$ cat config.mk
export PLATFORM = ihp-sg13g2
export DESIGN_NAME = img_stream_unpack
export DESIGN_NICKNAME = d
export VERILOG_FILES = /design/src/rtl/img_pkg.sv /design/src/rtl/img_pos_cnt.sv /design/src/rtl/img_stream_unpack.sv
export SDC_FILE = /design/constraint.sdc
export NUM_CORES = 1
export LEC_CHECK = 0
export BUFFER_PORTS_ARGS = -buffer_cell sg13g2_buf_4
export CAP_MARGIN = 0
export CELL_PAD_IN_SITES_DETAIL_PLACEMENT = 1
export CELL_PAD_IN_SITES_GLOBAL_PLACEMENT = 1
export CORE_AREA = 30 30 237 240
export DETAILED_ROUTE_END_ITERATION = 12
export DIE_AREA = 0 0 267 270
export HOLD_SLACK_MARGIN = 0.08
export PLACE_DENSITY = 0.91
export SLEW_MARGIN = 10
export SYNTH_ARGS = -nofsm -noshare
export SYNTH_HDL_FRONTEND = slang
export SYNTH_HIERARCHICAL = 1
export SYNTH_SLANG_ARGS = --single-unit
$ cat constraint.sdc
create_clock -name role_clk -period 3.7 [get_ports role_clk]
set_clock_uncertainty 0.2 [all_clocks]
set_input_delay 0.37 -clock role_clk [delete_from_list [all_inputs] [get_ports role_clk]]
set_output_delay 0.37 -clock role_clk [all_outputs]
set_load 0.01 [all_outputs]
$ cat src/rtl/img_pkg.sv
// Shared defaults and state type for the packed-pixel unpacker.
// Imported by img_pos_cnt and img_stream_unpack.
package img_pkg;

    localparam int PIX_W_DEF        = 8;
    localparam int PIX_PER_BEAT_DEF = 4;
    localparam int DIM_W_DEF        = 12;

    typedef enum logic {
        S_IDLE = 1'b0,
        S_RUN  = 1'b1
    } state_t;

endpackage

$ cat src/rtl/img_pos_cnt.sv
// Column/row position tracker for one frame of pixels.
// Ports: clk_i, rst_i (async, high), clr_i (restart at 0,0), adv_i (one
// pixel transferred), width_i/height_i (frame size), sof_o (at 0,0),
// eol_o (last column), frame_end_o (last column of last row).
module img_pos_cnt
    import img_pkg::*;
#(
    parameter int DIM_W = DIM_W_DEF
) (
    input  logic             clk_i,
    input  logic             rst_i,
    input  logic             clr_i,
    input  logic             adv_i,
    input  logic [DIM_W-1:0] width_i,
    input  logic [DIM_W-1:0] height_i,
    output logic             sof_o,
    output logic             eol_o,
    output logic             frame_end_o
);

    logic [DIM_W-1:0] col_q, col_d;
    logic [DIM_W-1:0] row_q, row_d;
    logic             last_row;

    assign eol_o       = (col_q == width_i - DIM_W'(1));
    assign last_row    = (row_q == height_i - DIM_W'(1));
    assign sof_o       = (col_q == '0) && (row_q == '0);
    assign frame_end_o = eol_o && last_row;

    always_comb begin
        col_d = col_q;
        row_d = row_q;
        if (clr_i) begin
            col_d = '0;
            row_d = '0;
        end else if (adv_i) begin
            if (eol_o) begin
                col_d = '0;
                row_d = last_row ? '0 : row_q + DIM_W'(1);
            end else begin
                col_d = col_q + DIM_W'(1);
            end
        end
    end

    always_ff @(posedge clk_i or posedge rst_i) begin
        if (rst_i) begin
            col_q <= '0;
            row_q <= '0;
        end else begin
            col_q <= col_d;
            row_q <= row_d;
        end
    end

endmodule

$ cat src/rtl/img_stream_unpack.sv
// Unpacks a DMA stream of PIX_PER_BEAT-pixel beats into a 1-pixel stream
// with SOF (m_tuser) and EOL (m_tlast) markers for a fixed-size frame.
// Ports: role_clk/role_rst (async, high); cfg_width/cfg_height/start
// frame setup; busy; s_* packed input stream; m_* pixel output stream;
// err/err_clr sticky framing error. Define IMG_UNPACK_ERR_EN to enable
// s_tlast checking; otherwise err is tied low.
module img_stream_unpack
    import img_pkg::*;
#(
    parameter int PIX_W        = PIX_W_DEF,
    parameter int PIX_PER_BEAT = PIX_PER_BEAT_DEF,
    parameter int DIM_W        = DIM_W_DEF
) (
    input  logic                          role_clk,
    input  logic                          role_rst,
    input  logic [DIM_W-1:0]              cfg_width,
    input  logic [DIM_W-1:0]              cfg_height,
    input  logic                          start,
    output logic                          busy,
    input  logic [PIX_W*PIX_PER_BEAT-1:0] s_tdata,
    input  logic                          s_tvalid,
    input  logic                          s_tlast,
    output logic                          s_tready,
    output logic [PIX_W-1:0]              m_tdata,
    output logic                          m_tvalid,
    output logic                          m_tuser,
    output logic                          m_tlast,
    input  logic                          m_tready,
    output logic                          err,
    input  logic                          err_clr
);

    localparam int BEAT_W = PIX_W * PIX_PER_BEAT;
    localparam int IDX_W  = (PIX_PER_BEAT > 1) ? $clog2(PIX_PER_BEAT) : 1;
    localparam int CNT_W  = 2 * DIM_W;

    state_t             state_q, state_d;
    logic [DIM_W-1:0]   width_q, width_d;
    logic [DIM_W-1:0]   height_q, height_d;
    logic [CNT_W-1:0]   beats_q, beats_d;
    logic [BEAT_W-1:0]  beat_q, beat_d;
    logic               full_q, full_d;
    logic [IDX_W-1:0]   idx_q, idx_d;

    logic cfg_ok, start_ok, last_pix, xfer, accept, done;
    logic sof, eol, frame_end;

    assign cfg_ok   = (cfg_width != '0) && (cfg_height != '0) &&
                      ((cfg_width % DIM_W'(PIX_PER_BEAT)) == '0);
    assign start_ok = (state_q == S_IDLE) && start && cfg_ok;
    assign last_pix = (idx_q == IDX_W'(PIX_PER_BEAT - 1));

    assign m_tvalid = full_q;
    assign m_tdata  = beat_q[PIX_W-1:0];
    assign m_tuser  = full_q && sof;
    assign m_tlast  = full_q && eol;
    assign busy     = (state_q == S_RUN);

    assign xfer     = m_tvalid && m_tready;
    assign done     = xfer && frame_end;
    // Refill in the same cycle the last pixel leaves: no bubble between
    // beats. beats_q stops intake once the frame's beats are all in.
    assign s_tready = (state_q == S_RUN) && (beats_q != '0) &&
                      (!full_q || (xfer && last_pix));
    assign accept   = s_tvalid && s_tready;

    img_pos_cnt #(
        .DIM_W (DIM_W)
    ) u_pos (
        .clk_i       (role_clk),
        .rst_i       (role_rst),
        .clr_i       (start_ok),
        .adv_i       (xfer),
        .width_i     (width_q),
        .height_i    (height_q),
        .sof_o       (sof),
        .eol_o       (eol),
        .frame_end_o (frame_end)
    );

    always_comb begin
        state_d  = state_q;
        width_d  = width_q;
        height_d = height_q;
        beats_d  = beats_q;
        beat_d   = beat_q;
        full_d   = full_q;
        idx_d    = idx_q;
        case (state_q)
            S_IDLE: begin
                if (start_ok) begin
                    state_d  = S_RUN;
                    width_d  = cfg_width;
                    height_d = cfg_height;
                    beats_d  = CNT_W'(cfg_width / DIM_W'(PIX_PER_BEAT)) *
                               CNT_W'(cfg_height);
                    full_d   = 1'b0;
                    idx_d    = '0;
                end
            end
            S_RUN: begin
                if (xfer) begin
                    beat_d = beat_q >> PIX_W;
                    idx_d  = idx_q + IDX_W'(1);
                    if (last_pix) begin
                        full_d = 1'b0;
                        idx_d  = '0;
                    end
                end
                if (accept) begin
                    beat_d  = s_tdata;
                    full_d  = 1'b1;
                    idx_d   = '0;
                    beats_d = beats_q - CNT_W'(1);
                end
                if (done) begin
                    state_d = S_IDLE;
                end
            end
            default: state_d = S_IDLE;
        endcase
    end

    always_ff @(posedge role_clk or posedge role_rst) begin
        if (role_rst) begin
            state_q  <= S_IDLE;
            width_q  <= '0;
            height_q <= '0;
            beats_q  <= '0;
            beat_q   <= '0;
            full_q   <= 1'b0;
            idx_q    <= '0;
        end else begin
            state_q  <= state_d;
            width_q  <= width_d;
            height_q <= height_d;
            beats_q  <= beats_d;
            beat_q   <= beat_d;
            full_q   <= full_d;
            idx_q    <= idx_d;
        end
    end

`ifdef IMG_UNPACK_ERR_EN
    logic err_q, err_d, last_beat, err_hit;

    assign last_beat = (beats_q == CNT_W'(1));
    assign err_hit   = accept && (s_tlast != last_beat);

    // A new error in the same cycle as err_clr keeps the flag set.
    always_comb begin
        err_d = err_q;
        if (err_hit) begin
            err_d = 1'b1;
        end else if (err_clr) begin
            err_d = 1'b0;
        end
    end

    always_ff @(posedge role_clk or posedge role_rst) begin
        if (role_rst) begin
            err_q <= 1'b0;
        end else begin
            err_q <= err_d;
        end
    end

    assign err = err_q;
`else
    logic unused_err;
    assign unused_err = ^{s_tlast, err_clr};
    assign err        = 1'b0;
`endif

endmodule

==> results of run 1 <==
report_power, final:
part | total, uW | internal (uW) | switching [uW]
combinational | 2410 | 1010 | 1400
sequential | 2140 | 1980 | 156
clock | 995 | 651 | 343
cells in the mapped netlist, drive strengths merged (7+ instances only):
cell type / n
nand3b: 30
and2: 80
and4: 7
a21o: 19
a22oi: 57
or3: 9
a221oi: 17
nand3: 40
mux2: 28
dfrbpq: 108
a21oi: 112
nor3: 41
nor2: 110
o21ai: 173
xor2: 60
xnor2: 149
inv: 51
nor4: 30
buf: 132
or4: 10
and3: 11
nand4: 44
or2: 34
nor2b: 25
nand2b: 28
nand2: 240
path summary, 6_finish.rpt:
kind	end	slack, ns	cells after the start
worst min register to register	beat_q[13]$_DFFE_PP0P_	0.09	2
worst min-delay path	beat_q[13]$_DFFE_PP0P_	0.09	2
worst max-delay path	beat_q[1]$_DFFE_PP0P_	0.19	18
worst max register to register	beat_q[1]$_DFFE_PP0P_	0.19	18
max in group asynchronous	beats_q[2]$_DFFE_PP0P_	2.31	5
min in group asynchronous	beat_q[20]$_DFFE_PP0P_	0.19	2
area by class of cell:
| type | instances | area [um2] | area share |
|---|---|---|---|
| Clock inverter | 4 | 21.8 | 0.000961 |
| Multi-Input combinational cell | 1354 | 13800 | 0.609 |
| Inverter | 51 | 278 | 0.0122 |
| Clock buffer | 17 | 749 | 0.0331 |
| Sequential cell | 108 | 5290 | 0.233 |
| Timing Repair Buffer | 241 | 2520 | 0.111 |
| Tie cell | 1 | 7.26 | 0.000320 |
state kept, by name (all words and copies together) (netlist names):
signal and flops:
beat_q 32, beats_q 24, busy 1, height_q 12
idx_q 2, m_tvalid 1, u_pos/col_q 12, u_pos/row_q 12
width_q 12
layer usage:
layer,global-route usage,vias to the layer above,wire length (um)
Metal1,-,5967,-
Metal2,0.250,5751,28400
Metal3,0.127,389,20200
Metal4,0.00209,8,2290
Metal5,0,-,38
stage by stage:
stage | hold WS, ns | std cells | total power [uW] | setup WS [ns]
final | 0.0930 | 1776 | 5540 | 0.190
after global routing | 0.0858 | 1776 | 5880 | 0.00775
after CTS | 0.0857 | 1771 | 5530 | 0.162
after detailed placement | 0.0682 | 1735 | 4500 | 0.0579
after global placement | 0.0673 | 1735 | 4360 | 0.210
after floorplan | 0.0568 | 1646 | 3940 | 0.599
layout by cell type, fill, tap and decap left out, types with 26 or more instances in the layout:
cell type and n:
a21oi_1 111, a22oi_1 57, and2_1 80, buf_1 131, buf_4 74, dfrbpq_1 108
inv_1 55, mux2_1 28, nand2_1 240, nand2b_1 28, nand3_1 40, nand3b_1 30
nand4_1 44, nor2_1 105, nor3_1 39, nor4_1 26, o21ai_1 173, or2_1 33
xnor2_1 149, xor2_1 60
worst max-delay path, delay by kind of cell, from the launching register on:
kind / cells / cell delay [ns]
buffers and inverters: 3 / 0.49
AO/OA/AOI/OAI: 2 / 0.18
AND/OR/NAND/NOR: 13 / 2.31
flip-flops: 1 / 0.23
cell families after synthesis:
group / after synthesis
XOR/XNOR: 209
AND/OR/NAND/NOR: 739
AO/OA/AOI/OAI: 378
flip-flops: 108
buffers and inverters: 183
other: 1
multiplexers: 28
timing repair:
item	4_1_cts	5_1_grt
setup buffers	0	1
setup endpoints to repair	0	16
resized for setup	0	1
hold buffers	15	4
hold endpoints to repair	15	4
==> flow_metrics.py, run 1 <==
metrics = {
    "status": {
        "status": "finished, violations left",
        "violations": "fanout limit",
    },
    "floorplanning": {
        "dieArea_um2": 72100,
        "num_rows": 55,
        "core_um2": 42900,
        "nWellTaps": 0,
        "die_w_um": 267,
        "fp.dieH_um": 270,
        "ios": 77,
        "start_util": 0.482,
    },
    "cts": {
        "cts_root_buffer": "buf_8",
        "cts_tree": "built",
        "clock_sinks": 108,
        "htree_levels": 4,
        "cts_buffer_depth": 2,
        "cts_buffers": 17,
        "clock_latency_ns": 0.30,
        "clk_pin_slew_worst_paths_ns": 0.03,
    },
    "cells_and_area": {
        "final_area_um2": 22700,
        "fin_util": 0.528,
        "fin_nets": 1837,
        "diodes": 0,
        "syn2layout_area_growth_pct": 9.63,
        "drive_above_1_share": 0.0693,
        "fillCellCount": 3169,
    },
    "timing": {
        "worst_pin_slew_ns": 0.392,
        "drv_fanout": 1,
        "finalCritPeriodShare": 0.949,
        "max_freq_mhz": 285,
        "rsz0062_at_grt": "no",
        "setup_tns_ns": 0,
        "maxSlewHeadroom": 0.844,
        "fin_crit_ns": 3.51,
        "slew_violations": 0,
        "hold_viol": 0,
        "setup_viol_count_final": 0,
    },
    "logic_synthesis": {
        "synthFlopType": "dfrbpq_1",
        "syn_nets": 1709,
        "synth_top_area_share": 0.256,
        "synth_xor_area_frac": 0.147,
        "mappedNetlistArea_um2": 20700,
        "synth_seq_cells": 108,
        "synthTopCellsByArea": "dfrbpq_1, xnor2_1, nand2_1, o21ai_1, a21oi_1",
        "syn_inst": 1646,
        "yosys.area.top_type": "dfrbpq_1",
        "avgSynthCellArea_um2": 12.6,
        "synth-seq-area-share": 0.256,
        "synth_compound_area_frac": 0.179,
        "synth_cell_types": 38,
        "yosys_warnings": 4,
        "synth_mux_area_frac": 0.0246,
        "synth_comb_area_leader": "simple AND/OR/NAND/NOR gates",
        "synthSimpleGateAreaFrac": 0.317,
    },
    "critical_path": {
        "worstSetupStartpointType": "flop",
        "cp_data_required_time_ns": 3.68,
        "crit_chain": "nor4_2, nand3b_1, or4_1, or4_1, nor4_2, nor2b_1, nand2b_1, or2_1, or2_1, nor3_1, nor2b_1, and2_1, buf_1, buf_1, buf_1, and2_1, a21oi_1, o21ai_1",
        "crit_fanout": 8,
        "cp-startpoint": "beats_q[0]$_DFFE_PP0P_",
        "cpMostUsedCell": "buf_1",
        "worst_ep_arrival_time_ns": 3.49,
        "slowest_delay_ns": 0.26,
        "r2r-start": "beats_q[0]$_DFFE_PP0P_",
        "slowest_stage": "or4_1",
        "cp-end-kind": "flop",
        "crit_type": "reg -> reg",
    },
    "route": {
        "num_vias": 12115,
        "avgRoutedWirePerCell_um": 28.7,
        "first_pass_iters": 5,
        "drt_iter0_drc": 809,
        "drc": 0,
        "drt-total-wl_um": 51000,
        "ant_nets": 0,
        "via_per_inst": 6.82,
    },
    "min_path": {
        "holdCritStartpoint": "beat_q[13]$_DFFE_PP0P_",
        "hold_class": "reg -> reg",
    },
    "grt": {
        "grt_remaining_overflow": 0,
        "grt_max_degree": 17,
        "grt_antenna_before_repair": 0,
        "grt_pass1_wl_um": 81100,
        "grt_use_total": 0.0912,
        "grt_pass1_vias": 12100,
    },
    "placed_design": {
        "numPortBuffers": 73,
        "dp.final_hpwl_um": 39200,
        "postPlaceCellArea_um2": 21600,
        "place.gp.congestion": 0.532,
    },
    "power_and_ir_drop": {
        "power.leakage_uw": 1.19,
        "power_density_nw_per_um2": 245,
        "ir_worst_vdd_v": 0.00440,
    },
    "job": {
        "maxCapViolations": 0,
    },
}
Power figures use the tool's default switching activity.
==> run 2, diff against run 1 <==
--- a/config.mk
+++ b/config.mk
@@ -5,13 +5,14 @@
 export SDC_FILE = /design/constraint.sdc
 export NUM_CORES = 1
 export LEC_CHECK = 0
+export ABC_AREA = 1
 export BUFFER_PORTS_ARGS = -buffer_cell sg13g2_buf_4
 export CAP_MARGIN = 0
 export CELL_PAD_IN_SITES_DETAIL_PLACEMENT = 1
 export CELL_PAD_IN_SITES_GLOBAL_PLACEMENT = 1
-export CORE_AREA = 30 30 237 240
+export CORE_AREA = 30 30 236 239
 export DETAILED_ROUTE_END_ITERATION = 12
-export DIE_AREA = 0 0 267 270
+export DIE_AREA = 0 0 266 269
 export HOLD_SLACK_MARGIN = 0.08
 export PLACE_DENSITY = 0.91
 export SLEW_MARGIN = 10
==> run 2 against run 1 <==
The flow still finishes with violations (fanout limit). Clock power about the same. Non-clock buffer count down 55. Cell count up 6.9%. First-iteration DRC count down 27%. Hold slack better by 0.0010 ns. Synthesized cell count up 7.0%. Power down 5.9%. Maximum frequency up 3.0%.
==> flow_metrics.py, run 2 <==
metrics = {
    "status": {
        "status": "finished, violations left",
        "violations": "fanout limit",
    },
    "power_and_ir_drop": {
        "power.leakage_uw": 1.17,
        "ir_worst_vdd_v": 0.0163,
        "power_uw": 5210,
        "power_density_nw_per_um2": 235,
    },
    "placed_design": {
        "place.gp.congestion": 0.524,
        "place_ws_ns": 0.0945,
        "numPortBuffers": 73,
        "dp.final_hpwl_um": 35500,
    },
    "critical_path": {
        "slowest_delay_ns": 0.21,
        "r2r_setup_slack_ns": 0.29,
        "crit_path_end": "beat_q[23]$_DFFE_PP0P_",
        "worst_ep_arrival_time_ns": 3.38,
        "slowest_stage": "dfrbpq_1",
        "crit_fanout": 8,
        "cp-end-kind": "flop",
        "worstSetupStartpointType": "flop",
        "cp_data_required_time_ns": 3.67,
        "reg2regPathDepth": 40,
        "crit_type": "reg -> reg",
        "worstReg2RegEnd": "beat_q[23]$_DFFE_PP0P_",
        "cpMostUsedCell": "nor2_2",
        "cp-startpoint": "beats_q[0]$_DFFE_PP0P_",
        "r2r-start": "beats_q[0]$_DFFE_PP0P_",
    },
    "floorplanning": {
        "num_rows": 55,
        "die_w_um": 266,
        "fp.dieH_um": 269,
        "ios": 77,
        "nWellTaps": 0,
        "core_um2": 42700,
        "dieArea_um2": 71600,
        "start_util": 0.472,
    },
    "grt": {
        "grt_max_degree": 17,
        "grt_pass1_vias": 11177,
        "grt_antenna_before_repair": 0,
        "grt_pass1_wl_um": 71700,
        "grt_remaining_overflow": 0,
        "grt_use_total": 0.0824,
    },
    "logic_synthesis": {
        "yosys.area.top_type": "dfrbpq_1",
        "synth_common_cells": "nand2_1, inv_1, nor2_1",
        "avgSynthCellArea_um2": 11.4,
        "synthFlopType": "dfrbpq_1",
        "synth_cell_types": 34,
        "syn_inst": 1761,
        "synth-seq-area-share": 0.262,
        "synth_most_common_cell": "nand2_1",
        "synth_top_area_share": 0.262,
        "yosys_warnings": 4,
        "mappedNetlistArea_um2": 20200,
        "synth_seq_cells": 108,
        "synthTopCellsByArea": "dfrbpq_1, nand2_1, xnor2_1, inv_1, nand3_1",
        "syn_nets": 1824,
    },
    "route": {
        "drc": 0,
        "first_pass_iters": 4,
        "ant_nets": 0,
        "drt-total-wl_um": 45200,
        "avgRoutedWirePerCell_um": 23.8,
        "via_per_inst": 5.90,
        "drt_iter0_drc": 591,
        "num_vias": 11196,
    },
    "cts": {
        "clock_latency_ns": 0.31,
        "cts_root_buffer": "buf_8",
        "cts_buffer_depth": 2,
        "clock_sinks": 108,
        "cts_buffers": 17,
        "clk_pin_slew_worst_paths_ns": 0.03,
        "htree_levels": 4,
        "cts_tree": "built",
    },
    "job": {
        "maxCapViolations": 0,
    },
    "cells_and_area": {
        "diodes": 0,
        "final_common_cell": "nand2_1",
        "reg_top3": "beat_q: 32 flops, beats_q: 24 flops",
        "largest_register": "beat_q",
        "syn2layout_area_growth_pct": 9.95,
        "fillCellCount": 3328,
        "drive_above_1_share": 0.118,
        "fin_util": 0.519,
        "fin_nets": 1960,
        "final_cell_mix": "nand2_1, inv_1, nor2_1",
        "largest_register_ffs": 32,
    },
    "timing": {
        "setup_viol_count_final": 0,
        "drv_fanout": 1,
        "worst_pin_slew_ns": 0.266,
        "max_freq_mhz": 293,
        "fin_crit_ns": 3.41,
        "hold_viol": 0,
        "maxSlewHeadroom": 0.894,
        "setup_slack_ns": 0.291,
        "slew_violations": 0,
        "finalCritPeriodShare": 0.921,
        "hold_ws_ns": 0.0940,
    },
    "min_path": {
        "hold_class": "reg -> reg",
    },
}
-- run 2: cell types whose count changed in the layout (fill, tap and decap cells not counted), sizes merged, moves of 34 or more --
| cell | previous run | this run |
|---|---|---|
| nand3 | 40 | 138 |
| nor2 | 110 | 175 |
| o21ai | 173 | 67 |
| nand4 | 44 | 10 |
| buf | 239 | 179 |
| xnor2 | 149 | 112 |
| a22oi | 57 | 18 |
| inv | 55 | 261 |
| nand2 | 240 | 479 |
| and2 | 80 | 20 |
-- run 2: logic make-up after synthesis --
family          synth area share
buf+inv                    0.119
compound gates             0.102
other cells             0.000360
xor+xnor                   0.120
flops                      0.262
mux                       0.0189
simple gates               0.377
-- run 2: routing by layer --
layer   vias to the layer above  wire (um)  track usage
Metal2                     5101      26100        0.227
Metal1                     5841          -            -
Metal5                        -          0            0
Metal3                      254      17300        0.113
Metal4                        0       1780      0.00144
-- run 2: what timing repair did --
action	in CTS	in global routing
gates resized for setup	0	16
setup endpoints to repair	0	36
endpoints found under the hold margin	20	4
setup buffers	0	11
hold buffers	20	4
-- run 2: worst max-delay path, delay by kind of cell (launching register included) --
kind	cells	cell delay, ns
buffers and inverters	16	0.93
and+or+nand+nor	21	1.61
DFF	1	0.21
AOI/OAI and AO/OA	3	0.29
-- run 2: cell type report --
cell class	count	area, um2	area share
Clock buffer	17	749	0.0338
Multi-Input combinational cell	1326	12500	0.563
Tie cell	1	7.26	0.000327
Timing Repair Buffer	186	2170	0.0979
Sequential cell	108	5290	0.239
Clock inverter	4	21.8	0.000982
Inverter	257	1460	0.0657
-- run 2: through the flow --
step / TNS [ns] / instances / cell area (um2)
floorplan: 0 / 1761 / 20200
global placement: 0 / 1843 / 20900
detailed placement: 0 / 1843 / 20900
CTS: 0 / 1884 / 22000
global route: -0.0269 / 1899 / 22200
finish: 0 / 1899 / 22200
-- run 2: report_power, final --
group / internal (uW) / switching [uW]
registers: 1920 / 113
clock network: 651 / 354
logic: 893 / 1280
total: 3460 / 1750
-- run 2: how the worst min path moves through the flow --
stage,startpoint,end,slack [ns],cells after the start
floorplan,beats_q[23]$_DFFE_PP0P_,beats_q[23]$_DFFE_PP0P_,0.06,2
global placement,beats_q[23]$_DFFE_PP0P_,beats_q[23]$_DFFE_PP0P_,0.08,2
detailed placement,beats_q[23]$_DFFE_PP0P_,beats_q[23]$_DFFE_PP0P_,0.08,2
CTS,s_tdata[13],beat_q[13]$_DFFE_PP0P_,0.08,3
global route,s_tdata[10],beat_q[10]$_DFFE_PP0P_,0.08,3
finish,beats_q[23]$_DFFE_PP0P_,beats_q[23]$_DFFE_PP0P_,0.09,2
==> run 3, diff against run 2 <==
--- a/config.mk
+++ b/config.mk
@@ -10,13 +10,12 @@
 export CAP_MARGIN = 0
 export CELL_PAD_IN_SITES_DETAIL_PLACEMENT = 1
 export CELL_PAD_IN_SITES_GLOBAL_PLACEMENT = 1
-export CORE_AREA = 30 30 236 239
+export CORE_AREA = 30 30 237 240
 export DETAILED_ROUTE_END_ITERATION = 12
-export DIE_AREA = 0 0 266 269
+export DIE_AREA = 0 0 267 270
 export HOLD_SLACK_MARGIN = 0.08
-export PLACE_DENSITY = 0.91
+export PLACE_DENSITY = 0.9
 export SLEW_MARGIN = 10
 export SYNTH_ARGS = -nofsm -noshare
 export SYNTH_HDL_FRONTEND = slang
-export SYNTH_HIERARCHICAL = 1
 export SYNTH_SLANG_ARGS = --single-unit
==> run 3 against run 2 <==
The run still ends with fanout limit unresolved. Cell area shrank 1.1%. Count of clock-buffer cells in the layout is the same. First-iteration DRC count shrank 4.1%. Via count shrank 4.3%. Register-to-register slack lost 0.11 ns. Highest routed layer is now Metal5.
==> flow_metrics.py, run 3 <==
metrics = {
    "status": {
        "violations": "fanout limit",
        "status": "finished, violations left",
    },
    "job": {
        "maxCapViolations": 0,
    },
    "cells_and_area": {
        "largest_register_ffs": 32,
        "largest_register": "beat_q",
        "reg_top3": "beat_q: 32 flops, beats_q: 24 flops",
        "syn2layout_area_growth_pct": 8.29,
        "drive_above_1_share": 0.154,
        "diodes": 0,
        "final_cell_mix": "nand2_1, inv_1, nor2_1",
        "fin_nets": 1867,
        "instances_no_fill": 1806,
        "final_common_cell": "nand2_1",
    },
    "floorplanning": {
        "num_rows": 55,
        "ios": 77,
        "start_util": 0.472,
        "core_um2": 42900,
        "nWellTaps": 0,
        "fp.dieH_um": 270,
        "dieArea_um2": 72100,
        "die_w_um": 267,
    },
    "logic_synthesis": {
        "synth-seq-area-share": 0.261,
        "synth_most_common_cell": "nand2_1",
        "synth_compound_area_frac": 0.115,
        "synth_seq_cells": 108,
        "syn_inst": 1692,
        "synth_common_cells": "nand2_1, inv_1, nor2_1",
        "synthFlopType": "dfrbpq_1",
        "synth_comb_area_leader": "simple AND/OR/NAND/NOR gates",
        "synth_cell_types": 42,
        "synth_top_area_share": 0.261,
        "synth_mux_area_frac": 0.0180,
        "yosys.area.top_type": "dfrbpq_1",
        "avgSynthCellArea_um2": 12.0,
        "mappedNetlistArea_um2": 20200,
        "synth_xor_area_frac": 0.130,
        "yosys_warnings": 1,
        "synthSimpleGateAreaFrac": 0.340,
        "synthTopCellsByArea": "dfrbpq_1, nand2_1, xnor2_1, nand3_1, inv_1",
        "syn_nets": 1755,
    },
    "route": {
        "drt_iter0_drc": 567,
        "num_vias": 10711,
        "drt-total-wl_um": 45100,
        "drc": 0,
        "ant_nets": 0,
        "first_pass_iters": 4,
        "via_per_inst": 5.93,
        "avgRoutedWirePerCell_um": 25.0,
    },
    "cts": {
        "clock_sinks": 108,
        "cts_root_buffer": "buf_8",
        "cts_buffer_depth": 2,
        "cts_tree": "built",
        "htree_levels": 4,
        "clk_pin_slew_worst_paths_ns": 0.03,
        "cts_buffers": 17,
        "clock_latency_ns": 0.31,
    },
    "power_and_ir_drop": {
        "ir_worst_vdd_v": 0.00810,
        "power.leakage_uw": 1.22,
        "power_density_nw_per_um2": 260,
    },
    "timing": {
        "worst_pin_slew_ns": 0.420,
        "slew_violations": 0,
        "hold_viol": 0,
        "drv_fanout": 1,
        "maxSlewHeadroom": 0.832,
        "rsz0062_at_grt": "yes",
        "max_freq_mhz": 284,
        "setup_slack_ns": 0.180,
        "fin_crit_ns": 3.52,
        "setup_viol_count_final": 0,
        "finalCritPeriodShare": 0.951,
        "setup_tns_ns": 0,
    },
    "critical_path": {
        "worstSetupStartpointType": "flop",
        "cpMostUsedCell": "nor2_2",
        "crit_type": "reg -> reg",
        "worst_ep_arrival_time_ns": 3.50,
        "slowest_delay_ns": 0.20,
        "cp_data_required_time_ns": 3.68,
        "crit_fanout": 8,
        "slowest_stage": "dfrbpq_1",
        "cp-end-kind": "flop",
    },
    "grt": {
        "grt_remaining_overflow": 0,
        "grt_use_total": 0.0791,
        "grt_antenna_before_repair": 0,
        "grt_max_degree": 17,
        "grt_pass1_wl_um": 70100,
        "grt_pass1_vias": 10827,
    },
    "placed_design": {
        "place.gp.congestion": 0.513,
        "dp_cells": 1753,
        "place_ws_ns": 0.0978,
        "dp.final_hpwl_um": 35200,
        "numPortBuffers": 73,
    },
    "min_path": {
        "hold_class": "reg -> reg",
    },
}
==> run 3: changes by cell type after synthesis, moves of 6 or more <==
cell      delta
nand2_1    -129
inv_1       -37
o21ai_1     +19
buf_1       +17
xnor2_1     +15
nand2_2     +13
inv_2       +10
nor3_2       -9
a21oi_1      -8
a21oi_2      +8
nor3_1       +8
nand2b_2     +6
nand3_1      -6
==> run 3: worst max-delay path: cells and delay by family, from the launching register on <==
kind | cells | cell delay [ns]
flip-flops | 1 | 0.20
AO/OA/AOI/OAI | 3 | 0.25
AND/OR/NAND/NOR | 24 | 1.62
buffers and inverters | 19 | 1.11
==> run 3: through the flow <==
step	instance area (um2)	hold slack, ns	util	power, uW
5_1_grt	21900	0.0834	0.511	6080
3_5_place_dp	20600	0.0820	0.479	4560
3_3_place_gp	20600	0.0758	0.479	4410
6_report	21900	0.0946	0.511	5700
4_1_cts	21600	0.0811	0.504	5590
2_1_floorplan	20200	0.0620	-	4130
==> run 3: power by group <==
group | internal [uW] | switching, uW
Clock | 651 | 344
Sequential | 2020 | 150
Combinational | 1080 | 1450
==> run 3: path summary, 6_finish.rpt <==
kind	from	to	slack [ns]	cells past startpoint
max in group asynchronous	role_rst	beats_q[9]$_DFFE_PP0P_	2.07	6
worst max-delay path	beats_q[1]$_DFFE_PP0P_	beat_q[17]$_DFFE_PP0P_	0.18	46
worst min register to register	width_q[7]$_DFFE_PP0P_	width_q[7]$_DFFE_PP0P_	0.09	2
worst min-delay path	width_q[7]$_DFFE_PP0P_	width_q[7]$_DFFE_PP0P_	0.09	2
worst max register to register	beats_q[1]$_DFFE_PP0P_	beat_q[17]$_DFFE_PP0P_	0.18	46
min in group asynchronous	role_rst	beat_q[7]$_DFFE_PP0P_	0.20	2
==> run 3: metal layers <==
layer / wire length [um] / track usage
Metal3: 16900 / 0.109
Metal2: 26600 / 0.218
Metal4: 1560 / 0.00191
Metal5: 35 / 0
==> run 3: kinds of logic after synthesis <==
family / count (synthesis)
and+or+nand+nor: 813
buffers and inverters: 330
AOI/OAI and AO/OA: 239
xor gates and xnor gates: 181
DFF: 108
muxes: 20
other: 1
==> run 3: what timing repair did <==
action                                  in CTS  in global routing
endpoints found under the hold margin       18                  3
hold buffers                                18                  3
endpoints found under the setup margin       0                 51
setup buffers                                0                 11
gates resized for setup                      0                 38
==> run 3: final cells by class <==
type,instances,area [um2]
clock buffer,17,749
inverter,231,1330
tie,1,7.26
multi-input combinational,1253,12200
timing repair buffer,192,2300
clock inverter,4,21.8
sequential,108,5290
fill,3290,21000
